`src/rtl/bitwise_pkg.sv`:
```
// Shared constants for the bitwise operation scheduler: opcodes, FSM states, default widths.
package bitwise_pkg;

  localparam int unsigned DEF_W = 4;
  localparam int unsigned OP_W  = 3;

  localparam logic [OP_W-1:0] OP_AND  = 3'd0;
  localparam logic [OP_W-1:0] OP_OR   = 3'd1;
  localparam logic [OP_W-1:0] OP_XOR  = 3'd2;
  localparam logic [OP_W-1:0] OP_NAND = 3'd3;
  localparam logic [OP_W-1:0] OP_NOR  = 3'd4;
  localparam logic [OP_W-1:0] OP_XNOR = 3'd5;
  localparam logic [OP_W-1:0] OP_NOT  = 3'd6;
  localparam logic [OP_W-1:0] OP_RSVD = 3'd7;

  typedef enum logic [1:0] {
    ST_IDLE = 2'd0,
    ST_EXEC = 2'd1,
    ST_RESP = 2'd2
  } state_t;

endpackage

```
`src/rtl/bitwise_lane.sv`:
```
// Shared combinational bitwise unit; the reserved opcode yields zero and flags an error.
module bitwise_lane
  import bitwise_pkg::*;
#(
  parameter int unsigned W   = DEF_W,
  parameter int unsigned OPW = OP_W
) (
  input  logic [W-1:0]   a_in,
  input  logic [W-1:0]   b_in,
  input  logic [OPW-1:0] op_in,
  output logic [W-1:0]   res_out,
  output logic           err_out
);

  // Decode the opcode and compute the W-bit result.
  always_comb begin
    res_out = '0;
    err_out = 1'b0;
    case (op_in)
      OP_AND:  res_out = a_in & b_in;
      OP_OR:   res_out = a_in | b_in;
      OP_XOR:  res_out = a_in ^ b_in;
      OP_NAND: res_out = ~(a_in & b_in);
      OP_NOR:  res_out = ~(a_in | b_in);
      OP_XNOR: res_out = ~(a_in ^ b_in);
      OP_NOT:  res_out = ~a_in;
      default: begin
        res_out = '0;
        err_out = 1'b1;
      end
    endcase
  end

endmodule

```
`src/rtl/bitwise_op_scheduler.sv`:
```
// Two-requester round-robin front end sharing one bitwise lane; one operation in flight.
module bitwise_op_scheduler
  import bitwise_pkg::*;
#(
  parameter int unsigned W   = DEF_W,
  parameter int unsigned OPW = OP_W
) (
  input  logic           clk_in,
  input  logic           rst_in,
  input  logic           r0_valid_in,
  output logic           r0_ready_out,
  input  logic [W-1:0]   r0_a_in,
  input  logic [W-1:0]   r0_b_in,
  input  logic [OPW-1:0] r0_op_in,
  input  logic           r1_valid_in,
  output logic           r1_ready_out,
  input  logic [W-1:0]   r1_a_in,
  input  logic [W-1:0]   r1_b_in,
  input  logic [OPW-1:0] r1_op_in,
  output logic           res_valid_out,
  input  logic           res_ready_in,
  output logic [W-1:0]   res_data_out,
  output logic           res_id_out,
  output logic           res_err_out,
  output logic           busy_out
);

  state_t         r_state;
  state_t         w_next;
  logic           r_ptr;
  logic [W-1:0]   r_a;
  logic [W-1:0]   r_b;
  logic [OPW-1:0] r_op;
  logic           r_id;
  logic [W-1:0]   r_data;
  logic           r_err;
  logic           r_res_id;
  logic           w_gnt0;
  logic           w_gnt1;
  logic [W-1:0]   w_lane_res;
  logic           w_lane_err;

  bitwise_lane #(
    .W   (W),
    .OPW (OPW)
  ) u_lane (
    .a_in    (r_a),
    .b_in    (r_b),
    .op_in   (r_op),
    .res_out (w_lane_res),
    .err_out (w_lane_err)
  );

  // Arbitration and next-state: one-hot grant only in IDLE, pointer breaks ties.
  always_comb begin
    w_next = r_state;
    w_gnt0 = 1'b0;
    w_gnt1 = 1'b0;
    case (r_state)
      ST_IDLE: begin
        if (!rst_in) begin
          w_gnt0 = r0_valid_in & (~r1_valid_in | ~r_ptr);
          w_gnt1 = r1_valid_in & (~r0_valid_in | r_ptr);
        end
        if (w_gnt0 | w_gnt1) w_next = ST_EXEC;
      end
      ST_EXEC: w_next = ST_RESP;
      ST_RESP: if (res_ready_in) w_next = ST_IDLE;
      default: w_next = ST_IDLE;
    endcase
  end

  // State register.
  always_ff @(posedge clk_in) begin
    if (rst_in) r_state <= ST_IDLE;
    else        r_state <= w_next;
  end

  // Latch the granted requester's operands and id on accept.
  always_ff @(posedge clk_in) begin
    if (rst_in) begin
      r_a  <= '0;
      r_b  <= '0;
      r_op <= '0;
      r_id <= 1'b0;
    end else if (w_gnt0) begin
      r_a  <= r0_a_in;
      r_b  <= r0_b_in;
      r_op <= r0_op_in;
      r_id <= 1'b0;
    end else if (w_gnt1) begin
      r_a  <= r1_a_in;
      r_b  <= r1_b_in;
      r_op <= r1_op_in;
      r_id <= 1'b1;
    end
  end

  // Capture the lane output in EXEC; held unchanged through RESP.
  always_ff @(posedge clk_in) begin
    if (rst_in) begin
      r_data   <= '0;
      r_err    <= 1'b0;
      r_res_id <= 1'b0;
    end else if (r_state == ST_EXEC) begin
      r_data   <= w_lane_res;
      r_err    <= w_lane_err;
      r_res_id <= r_id;
    end
  end

  // Round-robin pointer moves to the other requester when a result is consumed.
  always_ff @(posedge clk_in) begin
    if (rst_in) r_ptr <= 1'b0;
    else if (r_state == ST_RESP && res_ready_in) r_ptr <= ~r_res_id;
  end

  assign r0_ready_out  = w_gnt0;
  assign r1_ready_out  = w_gnt1;
  assign res_valid_out = (r_state == ST_RESP);
  assign res_data_out  = r_data;
  assign res_id_out    = r_res_id;
  assign res_err_out   = r_err;
  assign busy_out      = (r_state != ST_IDLE);

endmodule

```
`config.mk`:
```
export PLATFORM = asap7
export DESIGN_NAME = bitwise_op_scheduler
export DESIGN_NICKNAME = d
export VERILOG_FILES = /design/src/rtl/bitwise_pkg.sv /design/src/rtl/bitwise_lane.sv /design/src/rtl/bitwise_op_scheduler.sv
export SDC_FILE = /design/constraint.sdc
export NUM_CORES = 1
export LEC_CHECK = 0
export BUFFER_PORTS_ARGS = -buffer_cell BUFx3_ASAP7_75t_R
export CORE_MARGIN = 1.2
export CORE_UTILIZATION = 50
export CORNER = BC
export DETAILED_ROUTE_END_ITERATION = 16
export PLACE_DENSITY = 0.78
export SYNTH_ARGS = -nofsm -noshare
export SYNTH_HDL_FRONTEND = slang
export SYNTH_SLANG_ARGS = --single-unit
```
`constraint.sdc`:
```
# times in ps, capacitances in fF
create_clock -name clk_in -period 150 [get_ports clk_in]
set_input_delay 30 -clock clk_in [delete_from_list [all_inputs] [get_ports clk_in]]
set_output_delay 30 -clock clk_in [all_outputs]
set_load 2 [all_outputs]
```
Yosys cells after proc, flatten, opt, wreduce, memory -nomap -nowiden
Cells that the tools add are included.
Cells by class
  eq/ne operators: 10
  bitwise logic cells: 16
  multiplexer cells: 17
  reductions and logical operators: 8
Operators with widths (number)
  4-bit one-hot mux with 7 select lines: 1
  4-bit two-way mux: 4
  4-bit NOT: 4
  3-bit == test, second input constant: 3
  1-bit two-way mux: 7
  7-bit OR reduction: 1
  3-bit by 2-bit == test with 1-bit output, second input constant: 2
  3-bit two-way mux: 2
  2-bit one-hot mux with 3 select lines: 1
  4-bit AND: 1
  2-bit two-way mux: 2
  1-bit NOT: 4
  4-bit bitwise OR: 1
  2-bit nonzero test: 2
  4-bit XOR: 1
  3-bit by 1-bit == test with 1-bit output, second input constant: 1
  3-bit zero test: 1
  1-bit bitwise OR: 3
  1-bit AND: 2
  2-bit by 1-bit == test with 1-bit output, second input constant: 1
  2-bit == test, second input constant: 1
  2-bit zero test: 1
  2-bit by 1-bit inequality test with 1-bit output, second input constant: 1
  2-bit inequality test, second input constant: 1
  3 further kinds: 3
Storage, ports and cells
  flip-flop bits (word level): 21
  output and inout port bits: 10
  word-level logic and storage cells: 60
  input bits: 27

Longest topological paths before layout
Gate-level depths: netlist of the first run.
  word-level depth: 8
  gate-level depth with buffers: 6
  depth with buffers taken out: 4

Modules after synthesis
Synthesis of the first run repeated with hierarchy kept, for this count alone.
Unflattened totals
  cell total of the unflattened synthesis: 179
  area total of the unflattened synthesis: 20.981 µm²
By module, submodules not included
  bitwise_op_scheduler: cells each 127, times used 1, area an instance 16.213 µm², seq. area each 6.124 µm²
  bitwise_lane: cells each 52, times used 1, area an instance 4.768 µm², seq. area each 0.000 µm²

Worst setup path before layout of the first run
Ideal clock, no wire load.
  path type: register to register
  start: register r_state[1]
  end: register r_b[1]
  path buffers: 2
  data required time: 134.8 ps
  setup slack: -12.3 ps
  cell stages (with the launch flop): 7
  data arrival time: 147.2 ps
  period minus slack after synthesis: 162.3 ps
  path through: DFFHQNx1 > BUFx6f > NAND2x2 > OR3x2 > BUFx6f > AOI21x1 > OA31x2
On the way
  word-level cells in the longest chain between the ends: 3
  elaborated cells between the ends (all ways): 5
  those cells by class: 3 x mux; 2 x reduce/logical
RTL lines
  start, declared: RTL line bitwise_op_scheduler.sv:28  | state_t r_state;
  start signal, assigned: RTL line bitwise_op_scheduler.sv:76  | else r_state <= w_next;
  2-bit zero test (*): RTL line bitwise_op_scheduler.sv:59  | case (r_state)
  1-bit two-way mux: RTL line bitwise_op_scheduler.sv:59
  4-bit two-way mux or 2-bit nonzero test (tied branches)
  end signal, assigned: RTL line bitwise_op_scheduler.sv:88  | r_b <= r0_b_in;
  end signal, assigned: RTL line bitwise_op_scheduler.sv:93  | r_b <= r1_b_in;
  end, declared: RTL line bitwise_op_scheduler.sv:32  | logic [W-1:0] r_b;
Mark *: on every way between the ends. The rest lies on a longest branch, timed or not.
A chain may end at the register's enable or synchronous reset.

Worst setup path after layout of the first run
  start: register r_state[1]
  end: output r1_ready_out
On the way
  word-level cells in the longest chain between the ends: 2
RTL lines
  2-bit zero test: RTL line bitwise_op_scheduler.sv:59
  1-bit two-way mux: RTL line bitwise_op_scheduler.sv:59
  end, declared: RTL line bitwise_op_scheduler.sv:16  | output logic r1_ready_out,
Every way passes these cells.

==> results of run 1 <==
-- kinds of logic (layout without fill, tap and decap cells) --
group           Yosys count  count (layout)  share of synthesized area (%)
simple gates             54              54                           23.4
xor+xnor                  2               2                           1.46
flops                    21              21                           27.8
compound gates           61              61                           36.4
fa+ha+maj                 1               1                          0.596
buf+inv                  36             101                           10.3
-- area by class of cell --
cell class                 count  area [um^2]  share of cell area (%)
timing repair buffer          77         7.25                    24.2
inverter                      20        0.889                    2.97
clock buffer                   4        0.292                   0.974
sequential                    21         6.12                    20.4
tap                           48         1.40                    4.67
multi-input combinational    118         14.0                    46.7
-- worst max-delay path, stage by stage, from the launching register on --
cell and delay [ps]:
DFFHQNx1 48, NAND2x2 20, OR2x6 20, AOI211x1 8
BUFx3 18
-- per-layer routing --
layer,wire length (um),track usage [%],share of wire [%],up-vias
M1,-,-,-,761
M2,162,13.1,33,941
M3,261,16.3,53,98
M4,47,2.38,9.6,18
M5,21,2.70,4.3,0
M6,0,0,0,0
M7,0,0,0,-
-- how the worst max path moves through the flow --
stage,from,to,slack (ps),depth (start not counted)
3_5_place_dp,r_op[2],res_data_out[3],-5,5
6_report,r_state[1],r1_ready_out,-32,4
3_3_place_gp,r_op[2],res_data_out[3],-3,5
2_1_floorplan,r_state[1],r_b[1],-12,6
4_1_cts,r_state[1],r1_ready_out,-30,4
5_1_grt,r_state[1],r1_ready_out,-36,4
-- where the power goes --
group	switching (mW)	total, mW	internal, mW
clock network	0.0660	0.102	0.0358
registers	0.0200	0.258	0.238
logic	0.127	0.291	0.163
total	0.213	0.650	0.437
-- state kept, by name (all words and copies together), names as in the netlist --
name and count:
res_data_out 4, r_ptr 1, res_id_out 1, r_state 2, r_id 1, r_b 4, res_err_out 1, r_a 4
r_op 3
-- placed cells by master, fill, tap and decap left out, drive strengths merged --
cell / netlist / layout
NOR2: 5 / 5
OA211: 6 / 6
AND4: 15 / 15
OAI21: 1 / 1
AOI211: 3 / 3
AND3: 12 / 12
OA31: 11 / 11
AOI21: 14 / 14
OR4: 3 / 3
AO221: 2 / 2
MAJ: 1 / 1
NAND2: 7 / 7
OR5: 1 / 1
OA21: 16 / 16
BUF: 16 / 81
AO21: 8 / 8
INV: 20 / 20
OR3: 5 / 5
AND2: 4 / 4
DFFHQN: 21 / 21
OR2: 1 / 1
XNOR2: 2 / 2
NOR3: 1 / 1
-- through the flow --
| step | setup WS (ps) | hold WS, ps |
|---|---|---|
| after floorplan | -12.3 | 37.7 |
| after CTS | -30.2 | 12.2 |
| after global routing | -36.0 | 12.7 |
| final | -32.1 | 11.9 |
| after detailed placement | -4.76 | 45.8 |
| after global placement | -2.89 | 45.7 |
-- what timing repair did --
action | in CTS | in global routing
setup buffers | 13 | 6
gates cloned | 0 | 3
pin swaps | 10 | 6
endpoints found under the setup margin | 6 | 18
gates resized for setup | 5 | 12
==> results.py, run 1 <==
metrics = {
    "status": {
        "status": "finished, violations left",
        "failed_checks": "negative setup slack",
    },
    "drt": {
        "wire_per_inst_um": 1.71,
        "drt-pass1-iter-count": 2,
        "final_antenna_net_count": 0,
        "routed_via_density": 6.31,
        "drt-total-wl_um": 492,
        "drcViolationCount": 0,
        "num_vias": 1818,
        "initialDrtViolationCount": 44,
    },
    "worst_hold_path": {
        "hold_class": "in2reg",
        "hold_depth": 3,
        "worstHoldEndpoint": "r_state[1]",
        "hp-start": "res_ready_in",
    },
    "die": {
        "die_w_um": 9.04,
        "rows": 24,
        "io_pins": 37,
        "initial_core_util_pct": 51.6,
        "die_area_um2": 81.6,
        "coreArea_um2": 42.7,
        "die_h_um": 9.04,
    },
    "synth": {
        "synth.most_common_cell": "DFFHQNx1",
        "syn-instance-count": 175,
        "synth_area_leaders": "DFFHQNx1 28%, OA31x2 11%, AOI21x1 7.4%",
        "netlist_area_um2": 22.0,
        "yosys_warnings": 1,
        "synth_common_cells": "21 x DFFHQNx1, 20 x INVx1, 16 x OA21x2",
        "syn_nets": 202,
        "yosysSeqAreaShare_pct": 27.8,
        "ys_async_sr_fraction_pct": 0,
        "synth-seq-cells": 21,
        "synth_cell_types": 28,
        "syn_avg_cell_area_um2": 0.126,
        "synth-main-ff-cell": "DFFHQNx1",
        "synth_top_area_share_pct": 27.8,
        "synth_area_leader_cell": "DFFHQNx1",
    },
    "clock_tree": {
        "hold_buffers": 0,
        "cts_root_buffer": "BUFx2",
        "path_clk_slew_ps": 27,
        "cts_sinks": 21,
        "htreeDepth": 1,
        "insertion_delay_ps": 36,
        "clk_path_buf_depth": 2,
        "cts_made_buffers": 3,
        "cts_tree": "built",
    },
    "power_and_ir_drop": {
        "p_total_uw": 650,
        "p_per_area_mw_per_mm2": 21700,
        "leakagePower_nw": 19.8,
        "ir_drop_mv": 4.68,
    },
    "placement": {
        "routabilityCongestion": 0.486,
        "dp_hpwl_um": 370,
        "dpl.cell_count": 266,
        "port_buffers": 36,
        "placed_cell_area_um2": 27.4,
    },
    "setup_path": {
        "cp.required_ps": 120,
        "end_kind": "primary output",
        "crit_fanout": 4,
        "r2r_start": "r_state[1]",
        "worstSetupPathType": "reg2out",
        "timing.rr.end": "r_b[1]",
        "rrSetupSlack_ps": -12,
        "rr_worst_depth": 6,
        "start_kind": "flop",
        "cp_data_arrival_time_ps": 152,
    },
    "finish": {
        "layout.nets": 268,
        "final_util_pct": 70.2,
        "area_growth_pct": 36.0,
        "drive_gt1_share_pct": 53.8,
        "n_antenna_cell": 0,
        "n_fill_cell": 204,
        "fin_area_um2": 29.9,
        "layout.cells.non_filler": 288,
    },
    "sta": {
        "hold_violations": 0,
        "worst_clock_skew_ps": 3.72,
        "rsz0062_at_grt": "yes",
        "period_needed_ps": 182,
        "worst_pin_slew_ps": 63.8,
        "tns_ps": -203,
        "maxSlewViolCount": 0,
        "setup_viol": 17,
        "period_share_pct": 121,
        "clock.fmax_mhz": 5490,
        "maxSlewHeadroom_pct": 80.1,
        "setup_slack_ps": -32.1,
    },
    "job": {
        "cap_violations": 0,
    },
    "global_routing": {
        "grt_max_degree": 15,
        "grt_usage_pct": 7.16,
        "grt_pass1_vias": 1784,
        "grt_pass1_wl_um": 757,
        "overflow": 0,
    },
}
Note: power is estimated with default switching activity, not from simulation.
==> inputs of run 2 (changes only) <==
--- a/config.mk
+++ b/config.mk
@@ -7,10 +7,12 @@
 export LEC_CHECK = 0
 export BUFFER_PORTS_ARGS = -buffer_cell BUFx3_ASAP7_75t_R
 export CORE_MARGIN = 1.2
-export CORE_UTILIZATION = 50
+export CORE_UTILIZATION = 59
 export CORNER = BC
 export DETAILED_ROUTE_END_ITERATION = 16
-export PLACE_DENSITY = 0.78
+export PLACE_DENSITY = 0.87
 export SYNTH_ARGS = -nofsm -noshare
 export SYNTH_HDL_FRONTEND = slang
+export SYNTH_HIERARCHICAL = 1
+export SYNTH_MINIMUM_KEEP_SIZE = 0
 export SYNTH_SLANG_ARGS = --single-unit
==> constraint.sdc (replaced) <==
# times in ps, capacitances in fF
create_clock -name clk_in -period 230 [get_ports clk_in]
set_input_delay 46 -clock clk_in [delete_from_list [all_inputs] [get_ports clk_in]]
set_output_delay 46 -clock clk_in [all_outputs]
set_load 2 [all_outputs]
==> results.py, run 2 <==
metrics = {
    "status": {
        "status": "complete, no violations",
    },
    "die": {
        "coreArea_um2": 33.4,
        "die_w_um": 8.36,
        "io_pins": 37,
        "rows": 21,
        "die_area_um2": 69.9,
        "initial_core_util_pct": 62.9,
        "die_h_um": 8.36,
    },
    "clock_tree": {
        "htreeDepth": 1,
        "cts_sinks": 21,
        "postCtsSetupBuffers": 0,
        "cts_tree": "built",
        "path_clk_slew_ps": 30,
        "cts_root_buffer": "BUFx2",
        "cts_made_buffers": 3,
        "insertion_delay_ps": 37,
        "clk_path_buf_depth": 2,
    },
    "finish": {
        "layout_commonest_cell": "BUFx3",
        "drive_gt1_share_pct": 41.2,
        "seq_area_um2": 6.14,
        "n_fill_cell": 193,
        "area_growth_pct": 19.1,
        "n_antenna_cell": 0,
        "layout.cells.non_filler": 253,
        "multiInputGateArea_um2": 11.9,
        "fin_area_um2": 25.0,
        "layout_common_cells": "41 x BUFx3, 31 x AO21x1, 30 x INVx1, 20 x DFFHQNx1, 19 x OA211x2",
        "layout.nets": 239,
    },
    "sta": {
        "whs_ps": 26.9,
        "hold_violations": 0,
        "period_share_pct": 95.9,
        "period_needed_ps": 221,
        "setup_viol": 0,
        "clock.fmax_mhz": 4530,
        "maxSlewHeadroom_pct": 77.1,
        "maxSlewViolCount": 0,
        "rsz0062_at_grt": "no",
        "setup_slack_ps": 9.32,
        "worst_pin_slew_ps": 73.2,
        "worst_clock_skew_ps": 4.36,
        "tns_ps": 0,
    },
    "setup_path": {
        "cp_data_arrival_time_ps": 175,
        "end_kind": "primary output",
        "crit_fanout": 11,
        "worstSetupPathType": "reg2out",
        "cp.required_ps": 184,
        "start_kind": "flop",
    },
    "drt": {
        "drt-pass1-iter-count": 3,
        "dr_wl_m4_um": 35,
        "num_vias": 1609,
        "topRoutingLayerUsed": "M5",
        "drt-m2-wl_um": 145,
        "final_antenna_net_count": 0,
        "drt-total-wl_um": 376,
        "initialDrtViolationCount": 42,
        "routed_via_density": 6.36,
        "wire_per_inst_um": 1.49,
        "drcViolationCount": 0,
        "wl_m3_um": 175,
    },
    "global_routing": {
        "grt_max_degree": 24,
        "grt_pass1_vias": 1578,
        "grt_usage_pct": 7.12,
        "overflow": 0,
        "grt_pass1_wl_um": 651,
    },
    "synth": {
        "synth_top_area_share_pct": 29.2,
        "synth-seq-cells": 21,
        "syn-instance-count": 179,
        "syn_avg_cell_area_um2": 0.117,
        "netlist_area_um2": 21.0,
        "synth_area_leaders": "DFFHQNx1 29%, AO21x1 13%, OA211x2 11%",
        "ys_async_sr_fraction_pct": 0,
        "synth.most_common_cell": "AO21x1",
        "syn_nets": 206,
        "synth-main-ff-cell": "DFFHQNx1",
        "yosysSeqAreaShare_pct": 29.2,
        "synth_area_leader_cell": "DFFHQNx1",
        "synth_common_cells": "31 x AO21x1, 30 x INVx1, 21 x DFFHQNx1",
        "synth_cell_types": 27,
        "yosys_warnings": 33,
    },
    "job": {
        "cap_violations": 0,
    },
    "placement": {
        "port_buffers": 36,
        "dpl.cell_count": 249,
        "routabilityCongestion": 0.472,
        "placed_cell_area_um2": 24.3,
        "dp_hpwl_um": 309,
        "dp_slack_ps": 42.1,
    },
    "worst_hold_path": {
        "hold_class": "in2reg",
    },
    "power_and_ir_drop": {
        "ir_drop_mv": 12.9,
        "p_per_area_mw_per_mm2": 17700,
        "leakagePower_nw": 15.5,
    },
}
==> run 2: kinds of logic after synthesis <==
group                  after synthesis  synth area share, %
AOI/OAI and AO/OA                   70                 34.1
buffers and inverters               45                 14.0
and+or+nand+nor                     43                 22.7
DFF                                 21                 29.2
==> run 2: cell type report <==
class	count	share of cell area (%)
inverters	32	5.83
multi-input cells	113	47.7
flip-flops and latches	21	24.6
repair buffers	41	14.4
well taps	42	4.90
clock buffers	4	2.63
==> run 2: report_power, final <==
part | switching, mW | internal (mW)
Sequential | 0.0120 | 0.158
Clock | 0.0463 | 0.0755
Combinational | 0.0693 | 0.0808
==> run 2: path summary, 6_finish.rpt <==
path           startpoint         endpoint  slack (ps)  depth (start not counted)
max            r_state[1]     r1_ready_out           9                          4
min          res_ready_in       r_state[1]          27                          3
max reg2reg       r_op[2]  res_data_out[0]          45                          6
min reg2reg          r_id             r_id          48                          2
==> run 2: what timing repair did <==
item / CTS / global route
hold buffers: 0 / 0
setup endpoints to repair: 0 / 1
gates resized for setup: 0 / 1
==> run 2: worst max-delay path: stages, from the launching register on <==
cell,delay (ps)
DFFHQNx1,66
NAND2x1,31
OR3x1,20
INVx1,7
BUFx3,14
==> run 2: per-stage QoR <==
stage          utilization, %  power (mW)
2_1_floorplan               -       0.302
3_5_place_dp             72.9       0.325
6_report                 74.9       0.442
3_3_place_gp             72.9       0.321
5_1_grt                  74.9       0.455
4_1_cts                  74.8       0.443
==> run 2: per-layer routing <==
metal	GRT usage, %	vias up
M1	-	685
M2	14.5	842
M3	13.9	69
M4	3.12	13
M5	3.48	0
M6	0	0
M7	0	-
==> inputs of run 3 (changes only) <==
--- a/config.mk
+++ b/config.mk
@@ -6,11 +6,14 @@
 export NUM_CORES = 1
 export LEC_CHECK = 0
 export BUFFER_PORTS_ARGS = -buffer_cell BUFx3_ASAP7_75t_R
+export CELL_PAD_IN_SITES_DETAIL_PLACEMENT = 2
+export CELL_PAD_IN_SITES_GLOBAL_PLACEMENT = 2
 export CORE_MARGIN = 1.2
-export CORE_UTILIZATION = 59
+export CORE_UTILIZATION = 36
 export CORNER = BC
 export DETAILED_ROUTE_END_ITERATION = 16
-export PLACE_DENSITY = 0.87
+export PLACE_DENSITY_LB_ADDON = 0.1
+export RECOVER_POWER = 50
 export SYNTH_ARGS = -nofsm -noshare
 export SYNTH_HDL_FRONTEND = slang
 export SYNTH_HIERARCHICAL = 1
==> results.py, run 3 (synthesized netlist as in run 2, its figures left out) <==
metrics = {
    "clock_tree": {
        "cts_sinks": 21,
        "cts_root_buffer": "BUFx2",
        "clk_path_buf_depth": 2,
        "htreeDepth": 1,
        "path_clk_slew_ps": 26,
        "cts_resized": 0,
        "insertion_delay_ps": 35,
        "hold_buffers": 0,
        "postCtsSetupBuffers": 0,
        "cts_made_buffers": 3,
        "cts_tree": "built",
    },
    "die": {
        "die_area_um2": 101,
        "coreArea_um2": 55.1,
        "io_pins": 37,
        "rows": 27,
        "die_w_um": 10.0,
        "die_h_um": 10.0,
        "initial_core_util_pct": 38.1,
    },
    "drt": {
        "drt-pass1-iter-count": 3,
        "drt-total-wl_um": 454,
        "wire_per_inst_um": 1.71,
        "drcViolationCount": 0,
        "routed_via_density": 6.09,
        "num_vias": 1620,
        "final_antenna_net_count": 0,
        "initialDrtViolationCount": 58,
    },
    "setup_path": {
        "worstSetupEndpoint": "r1_ready_out",
        "worstSetupPathType": "reg2out",
        "crit_fanout": 11,
        "r2r_start": "r_state[1]",
        "rr_worst_depth": 4,
        "slowest_stage": "DFFHQNx1",
        "crit_path_max_incr_delay_ps": 66,
        "cp_cell_sequence": "NAND2x1, OR3x1, INVx1, BUFx3",
        "start_kind": "flop",
        "rrSetupSlack_ps": 36,
        "end_kind": "primary output",
        "timing.rr.end": "r_a[3]",
        "cp.required_ps": 184,
        "worstSetupStartpoint": "r_state[1]",
        "cp_data_arrival_time_ps": 174,
    },
    "finish": {
        "area_growth_pct": 18.9,
        "n_antenna_cell": 0,
        "drive_gt1_share_pct": 41.0,
        "layout.nets": 240,
        "layout_common_cells": "35 x BUFx3, 31 x AO21x1, 30 x INVx1, 21 x DFFHQNx1, 19 x OA211x2",
        "layout.cells.non_filler": 266,
        "fin_area_um2": 24.9,
        "final_util_pct": 45.3,
        "layout_commonest_cell": "BUFx3",
    },
    "sta": {
        "period_needed_ps": 220,
        "maxSlewHeadroom_pct": 74.9,
        "period_share_pct": 95.5,
        "setup_viol": 0,
        "setup_slack_ps": 10.3,
        "hold_violations": 0,
        "tns_ps": 0,
        "rsz0062_at_grt": "no",
        "clock.fmax_mhz": 4550,
        "whs_ps": 28.4,
        "worst_pin_slew_ps": 80.5,
        "worst_clock_skew_ps": 3.10,
        "maxSlewViolCount": 0,
    },
    "power_and_ir_drop": {
        "power_frac_comb_pct": 39.2,
        "ir_drop_mv": 2.46,
        "pwr-share-clk_pct": 16.8,
        "leakagePower_nw": 15.0,
        "p_switching_uw": 124,
        "netSwitchingFraction_pct": 32.3,
        "p_seq_share_pct": 44.0,
        "p_int_uw": 260,
        "p_per_area_mw_per_mm2": 15400,
        "p_total_uw": 385,
    },
    "placement": {
        "dp_hpwl_um": 386,
        "dpl.cell_count": 262,
        "placed_cell_area_um2": 24.8,
        "dp_slack_ps": 37.5,
        "routabilityCongestion": 0.518,
        "port_buffers": 36,
    },
    "global_routing": {
        "overflow": 0,
        "grt_pass1_wl_um": 764,
        "grt_usage_pct": 5.82,
        "grt_pass1_vias": 1721,
        "grt_max_degree": 24,
    },
    "worst_hold_path": {
        "hold_depth": 3,
        "hold_class": "in2reg",
    },
    "status": {
        "status": "complete, no violations",
    },
    "job": {
        "cap_violations": 0,
    },
}
[run 3: power groups by stage]
stage                     Combinational [mW]  Clock [mW]  Sequential, mW
final                                  0.151      0.0645           0.169
after global routing                   0.158      0.0694           0.171
after CTS                              0.154      0.0663           0.169
after detailed placement               0.154           0           0.175
after global placement                 0.149           0           0.175
after floorplan                        0.130           0           0.172
[run 3: worst min-delay path by stage]
stage | start | to | slack (ps)
floorplan | r_id | r_id | 44
global route | res_ready_in | r_state[1] | 27
finish | res_ready_in | r_state[1] | 28
detailed placement | r_id | r_id | 48
CTS | res_ready_in | r_state[1] | 28
global placement | r_id | r_id | 47
[run 3: final cells by class]
cell class                      count  area, um^2
Fill cell                         408        30.2
Multi-Input combinational cell    113        11.9
Sequential cell                    21        6.12
Timing Repair Buffer               42        3.57
Tap cell                           54        1.57
Inverter                           32        1.46
Clock buffer                        4       0.292
[run 3: layer usage]
layer	GRT usage (%)	vias to the layer above	routed length [um]
M2	11.4	851	179
M7	0	-	0
M3	12.1	68	228
M6	0	0	0
M5	2.06	0	10
M1	-	687	-
M4	2.60	14	36
[run 3: critical path: cells and delay by family, from the launching register on]
| family | cells | cell delay [ps] |
|---|---|---|
| DFF | 1 | 66 |
| and+or+nand+nor | 2 | 52 |
| buffers and inverters | 2 | 21 |
